===== src/rtl/pin_collector_pkg.sv =====
// Shared PIN package: packet type, keypad codes
// and collector state encoding.
package pin_collector_pkg;

  localparam int PIN_LEN = 4;

  localparam logic [3:0] KEY_STAR = 4'hA;
  localparam logic [3:0] KEY_HASH = 4'hB;

  typedef struct packed {
    logic       status;
    logic [3:0] digit1;
    logic [3:0] digit2;
    logic [3:0] digit3;
    logic [3:0] digit4;
  } pinPac_t;

  typedef enum logic [1:0] {
    IDLE,
    COLLECT,
    DONE
  } state_t;

endpackage


===== src/rtl/pin_collector_inactivity_timer.sv =====
// Inactivity counter with clear and expire flag;
// also reusable for lockout timing.
module inactivity_timer #(
  parameter int TIMEOUT_CYCLES = 250_000_000,
  parameter int CNT_W = $clog2(TIMEOUT_CYCLES + 1)
) (
  input  logic clk,
  input  logic rst,
  input  logic run,
  input  logic clear,
  output logic expire
);

  localparam logic [CNT_W-1:0] LAST =
    CNT_W'(TIMEOUT_CYCLES - 1);

  logic [CNT_W-1:0] count;

  // count up while running, clear on request
  always_ff @(posedge clk or posedge rst) begin
    if (rst)
      count <= '0;
    else if (clear)
      count <= '0;
    else if (run)
      count <= count + 1'b1;
  end

  assign expire = run && (count == LAST);

endmodule


===== src/rtl/pin_collector.sv =====
// Keypad PIN collector: gathers four digits and
// presents them as a pinPac_t until released.
module pin_collector
  import pin_collector_pkg::*;
#(
  parameter int TIMEOUT_CYCLES = 250_000_000,
  parameter int CNT_W = $clog2(TIMEOUT_CYCLES + 1)
) (
  input  logic       clk,
  input  logic       rst,
  input  logic       enable,
  input  logic       key_valid,
  input  logic [3:0] key_code,
  output pinPac_t    pin_out,
  output logic [2:0] digit_count,
  output logic       busy,
  output logic       error
);

  localparam logic [2:0] FULL = 3'(PIN_LEN);

  state_t     state, state_n;
  pinPac_t    pin_n;
  logic [2:0] cnt_n;
  logic       err_n;
  logic       accept;
  logic       expire;
  logic       tmr_run;
  logic       tmr_clear;

  assign tmr_run = (state == COLLECT) &&
                   (digit_count != 3'd0);

  assign tmr_clear = (state != COLLECT) || !enable ||
                     accept || expire;

  inactivity_timer #(
    .TIMEOUT_CYCLES(TIMEOUT_CYCLES),
    .CNT_W         (CNT_W)
  ) u_timer (
    .clk   (clk),
    .rst   (rst),
    .run   (tmr_run),
    .clear (tmr_clear),
    .expire(expire)
  );

  // state and all outputs registered
  always_ff @(posedge clk or posedge rst) begin
    if (rst) begin
      state       <= IDLE;
      pin_out     <= '0;
      digit_count <= '0;
      error       <= 1'b0;
    end else begin
      state       <= state_n;
      pin_out     <= pin_n;
      digit_count <= cnt_n;
      error       <= err_n;
    end
  end

  assign busy = (state == COLLECT);

  // next-state, digit buffer and error decode
  always_comb begin
    state_n = state;
    pin_n   = pin_out;
    cnt_n   = digit_count;
    err_n   = 1'b0;
    accept  = 1'b0;
    unique case (state)
      IDLE: begin
        if (enable) begin
          state_n = COLLECT;
          pin_n   = '0;
          cnt_n   = '0;
        end
      end
      COLLECT: begin
        if (!enable) begin
          state_n = IDLE;
          pin_n   = '0;
          cnt_n   = '0;
        end else if (key_valid && key_code <= 4'd9) begin
          accept = 1'b1;
          unique case (digit_count)
            3'd0: pin_n.digit1 = key_code;
            3'd1: pin_n.digit2 = key_code;
            3'd2: pin_n.digit3 = key_code;
            3'd3: pin_n.digit4 = key_code;
            default: begin
              pin_n.digit1 = pin_out.digit2;
              pin_n.digit2 = pin_out.digit3;
              pin_n.digit3 = pin_out.digit4;
              pin_n.digit4 = key_code;
            end
          endcase
          if (digit_count != FULL)
            cnt_n = digit_count + 3'd1;
        end else if (key_valid && key_code == KEY_STAR) begin
          accept = 1'b1;
          pin_n  = '0;
          cnt_n  = '0;
        end else if (key_valid && key_code == KEY_HASH) begin
          accept = 1'b1;
          if (digit_count == FULL) begin
            state_n      = DONE;
            pin_n.status = 1'b1;
          end else begin
            err_n = 1'b1;
            pin_n = '0;
            cnt_n = '0;
          end
        end else if (expire) begin
          err_n = 1'b1;
          pin_n = '0;
          cnt_n = '0;
        end
      end
      DONE: begin
        if (!enable) begin
          state_n = IDLE;
          pin_n   = '0;
          cnt_n   = '0;
        end
      end
      default: begin
        state_n = IDLE;
        pin_n   = '0;
        cnt_n   = '0;
      end
    endcase
  end

endmodule


===== config.mk =====
export PLATFORM = asap7
export DESIGN_NAME = pin_collector
export DESIGN_NICKNAME = d
export VERILOG_FILES = /design/src/rtl/pin_collector_pkg.sv /design/src/rtl/pin_collector_inactivity_timer.sv /design/src/rtl/pin_collector.sv
export SDC_FILE = /design/constraint.sdc
export NUM_CORES = 1
export LEC_CHECK = 0
export ABC_AREA = 1
export BUFFER_PORTS_ARGS = -buffer_cell BUFx2_ASAP7_75t_R
export CAP_MARGIN = 20
export CELL_PAD_IN_SITES_DETAIL_PLACEMENT = 0
export CELL_PAD_IN_SITES_GLOBAL_PLACEMENT = 1
export CORE_ASPECT_RATIO = 0.6
export CORE_MARGIN = 3
export CORE_UTILIZATION = 49
export CORNER = TC
export DETAILED_ROUTE_END_ITERATION = 8
export GPL_ROUTABILITY_DRIVEN = 0
export GPL_TIMING_DRIVEN = 0
export PLACE_DENSITY = 0.87
export SYNTH_ARGS = -nofsm -noshare
export SYNTH_HDL_FRONTEND = slang
export SYNTH_HIERARCHICAL = 1
export SYNTH_MINIMUM_KEEP_SIZE = 0
export SYNTH_SLANG_ARGS = --single-unit

===== constraint.sdc =====
# times in ps, capacitances in fF
create_clock -name clk -period 660 [get_ports clk]
set_input_delay 66 -clock clk [delete_from_list [all_inputs] [get_ports clk]]
set_output_delay 66 -clock clk [all_outputs]
set_load 5 [all_outputs]

* Word-level counts from Yosys, hierarchy flattened
Index checks and enable logic that the tools add are counted.
Storage, ports and cells: output and inout bits 22, word-level logic and storage cells 108, register bits after elaboration 51
Operators by class: magnitude comparators 1, multiplexer cells 47, add/sub/neg operators 2, eq/ne operators 25, reduce and logical (&&, ||, !) cells 24
Operators by type and width (number):
- $mux W17 | 6
- $mux W28 | 2
- $pmux W17 S3 | 1
- $mux W16 | 2
- $add A28 B1 Y28 const B | 1
- $eq A28 B28 Y1 const B | 1
- $mux W3 | 9
- $reduce_and A5 Y1 | 5
- $pmux W4 S2 | 3
- $ne A4 B4 Y1 const B | 4
- $mux W1 | 14
- $mux W2 | 7
- $reduce_or A3 Y1 | 4
- $ne A3 B3 Y1 const B | 3
- $pmux W3 S3 | 1
- $eq A4 B4 Y1 const B | 2
- $eq A3 B2 Y1 const B | 2
- $ne A3 B2 Y1 const B | 2
- $ne A6 B2 Y1 const B | 1
- $ne A6 B6 Y1 const B | 1
- $pmux W2 S3 | 1
- $reduce_and A6 Y1 | 1
- $logic_and A1 B1 Y1 | 5
- $ne A5 B2 Y1 const B | 1
- other kinds (17) | 20

* Depth between registers and ports, before layout
Gate-level depths: netlist of the first run.
depth in word-level cells 10, depth in mapped cells 20, gate-level depth less buffers 18

* By module
The synthesis of the first run kept the hierarchy.
Modules (own cells, without submodules):
- inactivity_timer | cells each 240, times used 1, area each 30.764 sq um
- pin_collector | cells each 207, times used 1, area each 26.521 sq um

* Least setup slack after synthesis of the first run
Ideal clock, no wire load.
path type register to register, start point register digit_count[0], end point register u_timer.count[23], clock period less this slack 551.0 ps, buffers on the path 2, data required time 638.5 ps, data arrival time 529.4 ps, setup slack 109.0 ps, stages on the path, launching flop included 21, setup time 21.5 ps, cells stage by stage DFFASRHQNx1 > BUFx2 > AND2x2 > NAND2x1 > AND2x2 > INVx1 > OR4x1 > OR4x1 > NOR2x1 > INVx1 > NAND3x1 > NOR2x2 > NAND2x1 > BUFx6f > NOR2x2 > INVx5 > NAND3x2 > NOR2x2 > NAND2x1 > AND2x4 > NOR2x2
On the way: cells in the longest elaborated chain, start to end 5
Ends and longest elaborated chain:
- start, declared | line pin_collector.sv:15 | output logic [2:0] digit_count,
- start signal, assigned | line pin_collector.sv:58 | digit_count <= cnt_n;
- $reduce_bool A3 Y1 * | line pin_collector.sv:32 | (digit_count != 3'd0);
- $logic_and A1 B1 Y1 * | line pin_collector.sv:31 | assign tmr_run = (state == COLLECT) &&
- net tmr_run | line pin_collector.sv:28 | logic tmr_run;
- $logic_and A1 B1 Y1 * | line pin_collector_inactivity_timer.sv:29 | assign expire = run && (count == LAST);
- net expire | line pin_collector.sv:27 | logic expire;
- $logic_or A1 B1 Y1 * | line pin_collector.sv:35 | accept || expire;
- net tmr_clear | line pin_collector.sv:29 | logic tmr_clear;
- $mux W28 / $reduce_bool A2 Y1 (equally long branches)
- end signal, assigned | line pin_collector_inactivity_timer.sv:26 | count <= count + 1'b1;
- end, declared | line pin_collector_inactivity_timer.sv:17 | logic [CNT_W-1:0] count;
Mark *: on every way through the listed nets, which the timed path passes. The rest lies on a longest branch. A chain may end at the register's enable or synchronous reset.

* Worst setup path in the final report of the first run
start point register digit_count[1], end point register u_timer.count[23]
Same word-level chain as after synthesis.

==> key figures, run 1 <==
Run status
  • Status: finished clean

Synth
  • XOR/XNOR Fraction of Synth Area: 0
  • Top-area cell type share of the netlist area: 0.3375
  • Asr flop ratio synth: 1.000
  • Main flop type after synthesis: DFFASRHQNx1
  • Synth unique cells: 32
  • Yosys reg bits: 51
  • Post-synthesis adder-cell area fraction: 0
  • Synth top cells by count: NOR2x1 (69), INVx1 (55), NAND2x1 (54), OAI21x1 (54), DFFASRHQNx1 (51)
  • Largest family of logic cells by synthesized area: simple AND/OR/NAND/NOR gates
  • Post-synthesis compound-gate area fraction: 0.1820
  • Synthesis Warnings: 33
  • Simple-gate portion of the synthesized area: 0.4021
  • Most frequent cell after synthesis: NOR2x1
  • Avg Inst Size Synth: about 0.13 µm²
  • Synth top area cells: DFFASRHQNx1 (34%), OAI21x1 (11%), NOR2x1 (11%), NAND2x1 (8.2%), INVx1 (4.2%)
  • Mapped Area: roughly 57 µm²
  • Cell taking the most area after synthesis: DFFASRHQNx1
  • Syn Inst Count: between 400 and 500
  • Sequential element share of the synthesized area: 0.3375

Drt
  • Antenna-violating nets left: 0
  • Initial DRC Count: 37
  • First-pass iteration count of the detailed router: 4
  • WL M2: approximately 580 µm
  • M3 WL post-DR: around 450 µm
  • DR WL M4: between 100 and 150 µm
  • Routed len/inst: approximately 2.0 µm
  • Vias per cell: 6.828
  • Detailed-route via count: slightly above 4,000
  • DRC: 0
  • Final wirelength: roughly 1200 µm

Critical path
  • Crit-path most repeated cell: NOR2x2
  • Worst r2r dst: u_timer/count[23]
  • Slowest stage delay, CP: 60 ps
  • WP buf/inv: 5
  • Reg2reg start: digit_count[1]
  • Startpoint Class: register
  • Crit path arrival time: approximately 660 ps
  • Cell Chain, Critical Path: BUFx2, AND2x2, NAND2x1, AND2x2, INVx1, OR4x1, OR4x1, NOR2x1, INVx1, NAND3x1, NOR2x2, NAND2x1, BUFx6f, NOR2x2, INVx5, NAND3x2, NOR2x2, NAND2x1, AND2x4, NOR2x2
  • Critical Path End Type: register
  • Worst-path maximum fanout: 10
  • Slowest cell on crit path: DFFASRHQNx1
  • Crit-path leading delay family: simple AND/OR/NAND/NOR gates
  • Crit Path Class: register to register
  • Path depth of the worst reg2reg path: 20
  • Worst path required time: around 700 ps
  • R2r setup slk: around 43 ps

Placed design
  • Cell Count Post-Placement: 584
  • Area after DPL: about 63 µm²
  • Port Buffer Count: 28
  • Hpwl dp: 962.1 µm

Floorplanning
  • Top Ports: 30
  • Die ar.: around 290 µm²
  • Die X: 19.96 µm
  • Row Count: 30
  • Die Y-Extent: between 10 and 15 µm
  • Starting Density: 0.5076
  • Core ar.: around 110 µm²

STA
  • Final min period: between 600 and 700 ps
  • Clock skew: between 4 and 5 ps
  • Fmax achieved: between 1.5 and 2 GHz
  • Actual slew at the worst max-slew pin: around 260 ps
  • Max-slew headroom: 0.2009
  • Setup TNS Final: 0 ps
  • Unrepaired setup endpoints after global routing: no
  • Period Utilization, post-route: 0.9346
  • Setup violations, final: 0
  • Max-slew violation count: 0
  • Fin. Hold Viols: 0

Power and ir drop
  • Pwr Density: approximately 3700 nW/µm²
  • Sw power: ~120 µW
  • Part of the power in combinational logic: 0.504
  • Clk pwr share: 0.223
  • Max VDD drop: about 1600 µV
  • Sw frac: 0.5103
  • Leakage: 44.84 nW
  • Flop pwr share: 0.273
  • Internal power: ~120 µW

Clock network
  • Root buffer cell: BUFx4
  • CTS Hold Bufs: 0
  • Post-CTS Resized: 0
  • CTS tree: built
  • CTS clk-pin slew, worst paths: 30 ps
  • Sink Count: between 50 and 60
  • Clock H-tree levels: 2
  • CTS Buf Count: 5
  • Clock insertion delay at the later pin of the skew report: between 60 and 70 ps
  • Post-CTS setup buffers: 0
  • Max clock buf depth: 2

Finish
  • N_diodes: 0
  • Finished Layout Cells: approximately 590
  • Final #Nets: approximately 540
  • FILL cells: between 600 and 700
  • Final core occ: 0.5680
  • Area Overhead vs Synth: 11.89%
  • Finished Cell Area: ~64 µm²
  • Share of layout cells above drive strength 1: 0.2162

Global routing
  • Global route overflow: 0
  • First-pass GRT wire length: approximately 1900 µm
  • GRT Util Overall: 0.04994
  • Vias in the first global route: 3,452
  • Largest net degree at the start of global routing: 29

Flow run
  • Max_cap viols: 0

Min path
  • Min-Delay Endpoint: pin_out[0]
  • Hold Crit Depth: 3
  • Hold_sp: key_code[0]
  • Hold Crit Class: input port to register
-- kinds of logic after synthesis --
kind of cell	after synthesis
buffers and inverters	78
and+or+nand+nor	223
DFF	51
other	2
AOI/OAI and AO/OA	93
-- flip-flops by register name (all words and copies together) (netlist names) --
| name | count |
|---|---|
| state | 2 |
| pin_out | 17 |
| error | 1 |
| digit_count | 3 |
| u_timer/count | 28 |
-- cells in the final DEF, fill, tap and decap left out, drive strengths merged --
cell type / count
NOR2: 78
INV: 67
NAND2: 61
OAI21: 54
DFFASRHQN: 51
TIEHI: 51
BUF: 47
AND2: 26
AOI21: 17
NAND3: 16
AO21: 14
OR3: 13
NOR3: 11
AND3: 9
OA21: 6
OR4: 4
OR2: 4
AOI211: 1
AO22: 1
AND4: 1
-- metal layers --
layer  part of all wire  vias up  global-route usage
M7                    0        -                   0
M6                    0        0                   0
M5                0.024        0             0.01132
M4                 0.11       27             0.01492
M3                 0.38      244             0.07472
M2                 0.49     2243              0.1434
M1                    -     1528                   -
-- worst register-to-register path, stage by stage, from the launching register on --
cell and delay (ps):
DFFASRHQNx1 60, BUFx2 33, AND2x2 31, NAND2x1 43, AND2x2 45, INVx1 20
OR4x1 42, OR4x1 40, NOR2x1 18, INVx1 18, NAND3x1 26, NOR2x2 22
NAND2x1 18, BUFx6f 26, NOR2x2 39, INVx5 23, NAND3x2 24, NOR2x2 25
NAND2x1 17, AND2x4 23, NOR2x2 9
-- worst max path at each step --
stage,end,from,cells past startpoint
floorplan,u_timer/count[23],digit_count[0],20
global placement,u_timer/count[19],digit_count[0],20
detailed placement,u_timer/count[23],digit_count[1],20
CTS,u_timer/count[23],digit_count[1],20
global route,u_timer/count[23],digit_count[0],20
finish,u_timer/count[23],digit_count[1],20
-- cell type report --
cell class	count	area (µm²)	area share
well taps	60	1.750	0.02730
tie cells	51	2.231	0.03480
inverters	65	3.047	0.04754
repair buffers	28	2.041	0.03185
clock buffers	6	0.6853	0.01069
plain buffers	13	1.356	0.02116
flip-flops and latches	51	19.33	0.3016
clock inverters	2	0.1895	0.002957
multi-input cells	316	33.46	0.5221
-- per-stage QoR --
stage / power, mW / hold WS, ps / setup WS, ps
finish: 0.2367 / 29.27 / 43.19
global route: 0.2467 / 27.27 / 20.35
detailed placement: 0.1862 / 65.92 / 48.88
global placement: 0.1850 / 65.49 / 58.38
CTS: 0.2379 / 26.87 / 45.67
floorplan: 0.1678 / 62.34 / 109.0
-- power by group through the flow --
stage	clock, mW	sequential, mW	combinational (mW)
2_1_floorplan	0	0.0661	0.102
3_3_place_gp	0	0.0665	0.119
3_5_place_dp	0	0.0666	0.120
4_1_cts	0.0535	0.0647	0.120
5_1_grt	0.0563	0.0651	0.125
6_report	0.0528	0.0646	0.119
Note: power is estimated with default switching activity, not from simulation.
==> run 2, diff against run 1 <==
--- a/config.mk
+++ b/config.mk
@@ -9,15 +9,16 @@
 export BUFFER_PORTS_ARGS = -buffer_cell BUFx2_ASAP7_75t_R
 export CAP_MARGIN = 20
 export CELL_PAD_IN_SITES_DETAIL_PLACEMENT = 0
-export CELL_PAD_IN_SITES_GLOBAL_PLACEMENT = 1
+export CELL_PAD_IN_SITES_GLOBAL_PLACEMENT = 2
 export CORE_ASPECT_RATIO = 0.6
 export CORE_MARGIN = 3
-export CORE_UTILIZATION = 49
+export CORE_UTILIZATION = 41
 export CORNER = TC
+export CTS_CLUSTER_DIAMETER = 10
 export DETAILED_ROUTE_END_ITERATION = 8
 export GPL_ROUTABILITY_DRIVEN = 0
 export GPL_TIMING_DRIVEN = 0
-export PLACE_DENSITY = 0.87
+export PLACE_DENSITY = 0.88
 export SYNTH_ARGS = -nofsm -noshare
 export SYNTH_HDL_FRONTEND = slang
 export SYNTH_HIERARCHICAL = 1
==> run 2 against run 1 <==
Net effect: first-iteration DRC count is 120% higher; total power is 0.66% higher; cell count is 1.0% higher; sequential power hardly changed; non-clock buffer count stayed put; largest power group unchanged; clock power is 2% higher; clock skew is 0.54 ps higher; critical path depth stayed put.
==> key figures, run 2 (synthesis results as in run 1) <==
Global routing
  • GRT Util Overall: 0.04773 (-0.002214)
  • Largest net degree at the start of global routing: 29 (unchanged)
  • Vias in the first global route: 3,661 (+6.1%)
  • First-pass GRT wire length: 1975 µm (+6.5%)
  • Global route overflow: 0 (unchanged)

Power and ir drop
  • Pwr Density: 3707 nW/µm² (+0.39%)
  • Max VDD drop: 1271 µV (-22%)
  • Leakage: 44.85 nW (about the same)

Finish
  • Final #Nets: 539 (unchanged)
  • Top reg by flops: u_timer/count
  • Finished Cell Area: 64.27 µm² (+0.27%)
  • Area Overhead vs Synth: 12.19%
  • Top flop regs: u_timer/count x28, pin_out x17, digit_count x3
  • Share of layout cells above drive strength 1: 0.2162 (unchanged)
  • Number of flip-flops in the largest register: 28 (unchanged)
  • N_diodes: 0 (unchanged)
  • Most common cell after layout, fill and taps aside: NOR2x1
  • Final core occ: 0.4737 (-0.09429)
  • Commonest cells after routing, fill and taps aside: NOR2x1 (69), INVx1 (55), OAI21x1 (54), NAND2x1 (54)

Floorplanning
  • Core ar.: 135.7 µm² (+20%)
  • Top Ports: 30 (unchanged)
  • Row Count: 33 (+10%)
  • Die X: 21.26 µm (+6.5%)
  • Starting Density: 0.4222 (-0.08542)
  • Die ar.: 322.2 µm² (+12%)
  • Die Y-Extent: 15.16 µm (+5.4%)

Run status
  • Status: finished clean

Critical path
  • Worst path required time: 705 ps (about the same)
  • Slowest cell on crit path: DFFASRHQNx1
  • Slowest stage delay, CP: 59 ps (about the same)
  • Startpoint Class: register
  • Worst-path maximum fanout: 10 (unchanged)
  • Crit Path Class: register to register
  • Crit-path most repeated cell: NOR2x2
  • Cell Chain, Critical Path: BUFx2, AND2x2, NAND2x1, AND2x2, INVx1, OR4x1, OR4x1, NOR2x1, INVx1, NAND3x1, NOR2x2, NAND2x1, BUFx6f, NOR2x2, INVx5, NAND3x2, NOR2x2, NAND2x1, AND2x4, NOR2x2
  • Crit path arrival time: 664 ps (+2 ps)
  • Critical Path End Type: register

Drt
  • Routed len/inst: 2.082 µm (+3.7%)
  • Final wirelength: 1245 µm (+4.7%)
  • First-pass iteration count of the detailed router: 3 (-1)
  • Vias per cell: 6.659 (-2.5%)
  • DRC: 0 (unchanged)
  • Detailed-route via count: 3,982 (-1.5%)
  • Initial DRC Count: 80 (+120%)
  • Antenna-violating nets left: 0 (unchanged)

Placed design
  • Setup WS pre-CTS: 45.36 ps (-3.518 ps)
  • Area after DPL: 63.39 µm² (+0.28%)
  • Port Buffer Count: 28 (unchanged)
  • Hpwl dp: 1008 µm (+4.8%)

STA
  • Setup violations, final: 0 (unchanged)
  • Max-slew headroom: 0.2078 (+0.006879)
  • Period Utilization, post-route: 0.9381 (+0.003523)
  • Actual slew at the worst max-slew pin: 253.5 ps (-2.201 ps)
  • Unrepaired setup endpoints after global routing: no
  • Min setup slack post-route: 40.86 ps (-2.325 ps)
  • Fin. Hold Viols: 0 (unchanged)
  • Max-slew violation count: 0 (unchanged)
  • Fmax achieved: 1.615 GHz (-0.38%)
  • Setup TNS Final: 0 ps (unchanged)
  • Clock skew: 5.054 ps (+0.5355 ps)
  • Worst hold slack: 26.27 ps (-3.005 ps)
  • Final min period: 619.1 ps (+2.325 ps)

Clock network
  • Max clock buf depth: 2 (unchanged)
  • Post-CTS setup buffers: 0 (unchanged)
  • Root buffer cell: BUFx4
  • Clock insertion delay at the later pin of the skew report: 60 ps (about the same)
  • CTS clk-pin slew, worst paths: 30 ps (about the same)
  • Clock H-tree levels: 2 (unchanged)
  • CTS tree: built
  • Post-CTS Resized: 0 (unchanged)
  • CTS Hold Bufs: 0 (unchanged)
  • CTS Buf Count: 5 (unchanged)
  • Sink Count: 51 (unchanged)

Flow run
  • Max_cap viols: 0 (unchanged)

Min path
  • Hold Crit Class: input port to register
[run 2: changes by cell type in the layout (fill, tap and decap cells not counted), sizes merged]
cell / previous run / this run
BUF: 47 / 48
INV: 67 / 66
[run 2: worst paths after layout]
path	startpoint	end	slack, ps	cells after the start
worst max register to register	digit_count[1]	u_timer/count[23]	41	20
worst min register to register	u_timer/count[3]	u_timer/count[3]	64	1
worst max-delay path	digit_count[1]	u_timer/count[23]	41	20
max in group asynchronous	rst	u_timer/count[11]	550	2
worst min-delay path	key_code[0]	pin_out[0]	26	3
min in group asynchronous	rst	pin_out[7]	56	2
[run 2: final cells by class]
cell class              count  area, µm²
flip-flops and latches     51      19.33
repair buffers             28      2.041
inverters                  65      3.047
tie cells                  51      2.231
clock inverters             1    0.08748
well taps                  66      1.925
plain buffers              13      1.356
clock buffers               7     0.7873
fillers                   756      71.41
multi-input cells         316      33.46
[run 2: layer usage]
metal	vias to the layer above	global-route usage	wire length [µm]
M1	1528	-	-
M2	2234	0.1350	632
M3	197	0.07644	488
M4	23	0.01320	102
M5	0	0.007718	22
M6	0	0	0
M7	-	0	0
[run 2: worst max-delay path, delay by kind of cell, from the launching register on]
family                 cells  cell delay [ps]
flip-flops                 1               59
AND/OR/NAND/NOR           15              416
buffers and inverters      5              121
[run 2: power by group]
| group | leakage [nW] | switching (mW) | internal (mW) | total, mW |
|---|---|---|---|---|
| combinational | 36.5 | 0.0835 | 0.0359 | 0.119 |
| sequential | 7.25 | 0.00532 | 0.0593 | 0.0647 |
| clock | 1.07 | 0.0317 | 0.0224 | 0.0541 |
[run 2: per-stage QoR]
stage                     instances  power, mW
after CTS                       598     0.2403
after detailed placement        590     0.1868
after global placement          590     0.1859
final                           598     0.2383
after global routing            598     0.2492
after floorplan                 496     0.1678
==> run 3, diff against run 2 <==
--- a/config.mk
+++ b/config.mk
@@ -18,7 +18,8 @@
 export DETAILED_ROUTE_END_ITERATION = 8
 export GPL_ROUTABILITY_DRIVEN = 0
 export GPL_TIMING_DRIVEN = 0
-export PLACE_DENSITY = 0.88
+export PLACE_DENSITY_LB_ADDON = 0.1
+export RECOVER_POWER = 50
 export SYNTH_ARGS = -nofsm -noshare
 export SYNTH_HDL_FRONTEND = slang
 export SYNTH_HIERARCHICAL = 1
==> run 3 against run 2 <==
Net effect: hold slack gained 3.0 ps; sequential power is essentially flat; flip-flop and latch count is the same; total power shrank 3.8%; fmax is essentially flat.
==> key figures, run 3 (synthesis results as in run 1) <==
STA
  • Clock skew: 4.843 ps (-0.2119 ps)
  • Max-slew headroom: 0.2020 (-0.005834)
  • Unrepaired setup endpoints after global routing: no
  • Setup violations, final: 0 (unchanged)
  • Fin. Hold Viols: 0 (unchanged)
  • Period Utilization, post-route: 0.9388 (about the same)
  • Setup TNS Final: 0 ps (unchanged)
  • Actual slew at the worst max-slew pin: 255.4 ps (+1.867 ps)
  • Final min period: 619.6 ps (+0.4922 ps)
  • Max-slew violation count: 0 (unchanged)
  • Fmax achieved: 1.614 GHz (about the same)

Min path
  • Hold Crit Depth: 3 (unchanged)
  • Hold Crit Class: input port to register
  • Hold_sp: key_code[0]
  • Min-Delay Endpoint: pin_out[0]

Drt
  • Antenna-violating nets left: 0 (unchanged)
  • Routed len/inst: 2.057 µm (-1.2%)
  • Final wirelength: 1228 µm (-1.4%)
  • Vias per cell: 6.457 (-3.0%)
  • Detailed-route via count: 3,855 (-3.2%)
  • Initial DRC Count: 54 (-33%)
  • DRC: 0 (unchanged)
  • First-pass iteration count of the detailed router: 2 (-1)

Floorplanning
  • Row Count: 33 (unchanged)
  • Top Ports: 30 (unchanged)
  • Die Y-Extent: 15.16 µm (unchanged)
  • Starting Density: 0.4222 (unchanged)
  • Core ar.: 135.7 µm² (unchanged)
  • Die ar.: 322.2 µm² (unchanged)
  • Die X: 21.26 µm (unchanged)

Critical path
  • Crit path arrival time: 663 ps (about the same)
  • Path depth of the worst reg2reg path: 20 (unchanged)
  • Crit-path most repeated cell: NOR2x2
  • Worst r2r dst: u_timer/count[23]
  • Crit-path leading delay family: simple AND/OR/NAND/NOR gates
  • Crit Path Class: register to register
  • Slowest cell on crit path: DFFASRHQNx1
  • Crit path launch: digit_count[1]
  • Cell Chain, Critical Path: BUFx2, AND2x2, NAND2x1, AND2x2, INVx1, OR4x1, OR4x1, NOR2x1, INVx1, NAND3x1, NOR2x2, NAND2x1, BUFx6f, NOR2x2, INVx5, NAND3x2, NOR2x2, NAND2x1, AND2x4, NOR2x2
  • Worst path required time: 704 ps (about the same)
  • Slowest stage delay, CP: 60 ps (about the same)
  • WP buf/inv: 5 (unchanged)
  • Reg2reg start: digit_count[1]
  • Startpoint Class: register
  • R2r setup slk: 40 ps (about the same)
  • Critical Path End Type: register
  • Worst-path maximum fanout: 10 (unchanged)

Power and ir drop
  • Leakage: 44.46 nW (-0.85%)
  • Max VDD drop: 1323 µV (+4.1%)
  • Pwr Density: 3581 nW/µm² (-3.4%)
  • Power, Total: 229.2 µW (-3.8%)

Placed design
  • Hpwl dp: 1022 µm (+1.4%)
  • Cell Count Post-Placement: 590 (unchanged)
  • Port Buffer Count: 28 (unchanged)

Finish
  • Finished Layout Cells: 597 (-0.17%)
  • Number of flip-flops in the largest register: 28 (unchanged)
  • Top reg by flops: u_timer/count
  • Top flop regs: u_timer/count x28, pin_out x17, digit_count x3
  • Share of layout cells above drive strength 1: 0.2128 (-0.003359)
  • Multi-input logic area: 33.40 µm² (-0.17%)
  • FILL cells: 753 (-0.40%)
  • Final core occ: 0.4716 (-0.002042)
  • Most common cell after layout, fill and taps aside: NOR2x1
  • Sequential cell area: 19.33 µm² (unchanged)
  • Final #Nets: 539 (unchanged)
  • N_diodes: 0 (unchanged)
  • Area Overhead vs Synth: 11.71%
  • Commonest cells after routing, fill and taps aside: NOR2x1 (70), INVx1 (55), OAI21x1 (54), NAND2x1 (54)

Global routing
  • First-pass GRT wire length: 1915 µm (-3.0%)
  • Largest net degree at the start of global routing: 29 (unchanged)
  • Global route overflow: 0 (unchanged)
  • GRT Util Overall: 0.04687 (-0.0008545)
  • Vias in the first global route: 3,508 (-4.2%)

Clock network
  • Root buffer cell: BUFx4
  • Post-CTS setup buffers: 0 (unchanged)
  • Post-CTS Resized: 0 (unchanged)
  • CTS clk-pin slew, worst paths: 29 ps (about the same)
  • Clock insertion delay at the later pin of the skew report: 60 ps (about the same)
  • CTS Hold Bufs: 0 (unchanged)
  • CTS Buf Count: 5 (unchanged)
  • Clock H-tree levels: 2 (unchanged)
  • CTS tree: built
  • Max clock buf depth: 2 (unchanged)
  • Sink Count: 51 (unchanged)

Flow run
  • Max_cap viols: 0 (unchanged)

Run status
  • Status: finished clean
## run 3: cell types whose count changed in the layout (fill, tap and decap cells not counted)
cell	change
BUFx10	-1
INVx3	+1
INVx4	-1
NOR2x1	+1
NOR2x2	-1
## run 3: area by class of cell
cell class                      instances  share of cell area
Multi-Input combinational cell        316              0.5220
Sequential cell                        51              0.3021
Inverter                               65             0.04762
Tie cell                               51             0.03486
Timing Repair Buffer                   28             0.03190
Tap cell                               66             0.03008
Buffer                                 13             0.02119
Clock buffer                            6            0.009114
Clock inverter                          1            0.001139
## run 3: worst register-to-register path, stage by stage, from the launching register on
cell and delay [ps]:
DFFASRHQNx1 60, BUFx2 33, AND2x2 30, NAND2x1 43, AND2x2 44, INVx1 19, OR4x1 45, OR4x1 40
NOR2x1 19, INVx1 20, NAND3x1 27, NOR2x2 21, NAND2x1 18, BUFx6f 27, NOR2x2 38, INVx5 23
NAND3x2 23, NOR2x2 26, NAND2x1 18, AND2x4 23, NOR2x2 9
## run 3: how the worst max path moves through the flow
stage,to,slack [ps],cells past startpoint
after floorplan,u_timer/count[23],109,20
after global placement,u_timer/count[23],44,20
after detailed placement,u_timer/count[23],43,20
after CTS,u_timer/count[23],39,20
after global routing,u_timer/count[23],8,20
final,u_timer/count[23],40,20
## run 3: through the flow
step	cell area [µm²]	hold WS [ps]	worst slack [ps]
after floorplan	59.43	62.34	109.0
after global placement	63.39	65.16	43.90
after detailed placement	63.39	64.91	42.98
after CTS	64.05	26.41	39.40
after global routing	63.99	24.69	8.467
final	63.99	29.22	40.37
## run 3: where the power goes
| part | switching (mW) | total, mW | internal, mW |
|---|---|---|---|
| Combinational | 0.0834 | 0.119 | 0.0359 |
| Clock | 0.0292 | 0.0452 | 0.0160 |
| Sequential | 0.00524 | 0.0646 | 0.0594 |
## run 3: routing by layer
metal	vias up	track usage	wire length, µm
M7	-	0	0
M6	0	0	0
M5	0	0.009336	29
M4	27	0.01641	78
M3	144	0.06984	456
M2	2157	0.1340	663
M1	1527	-	-
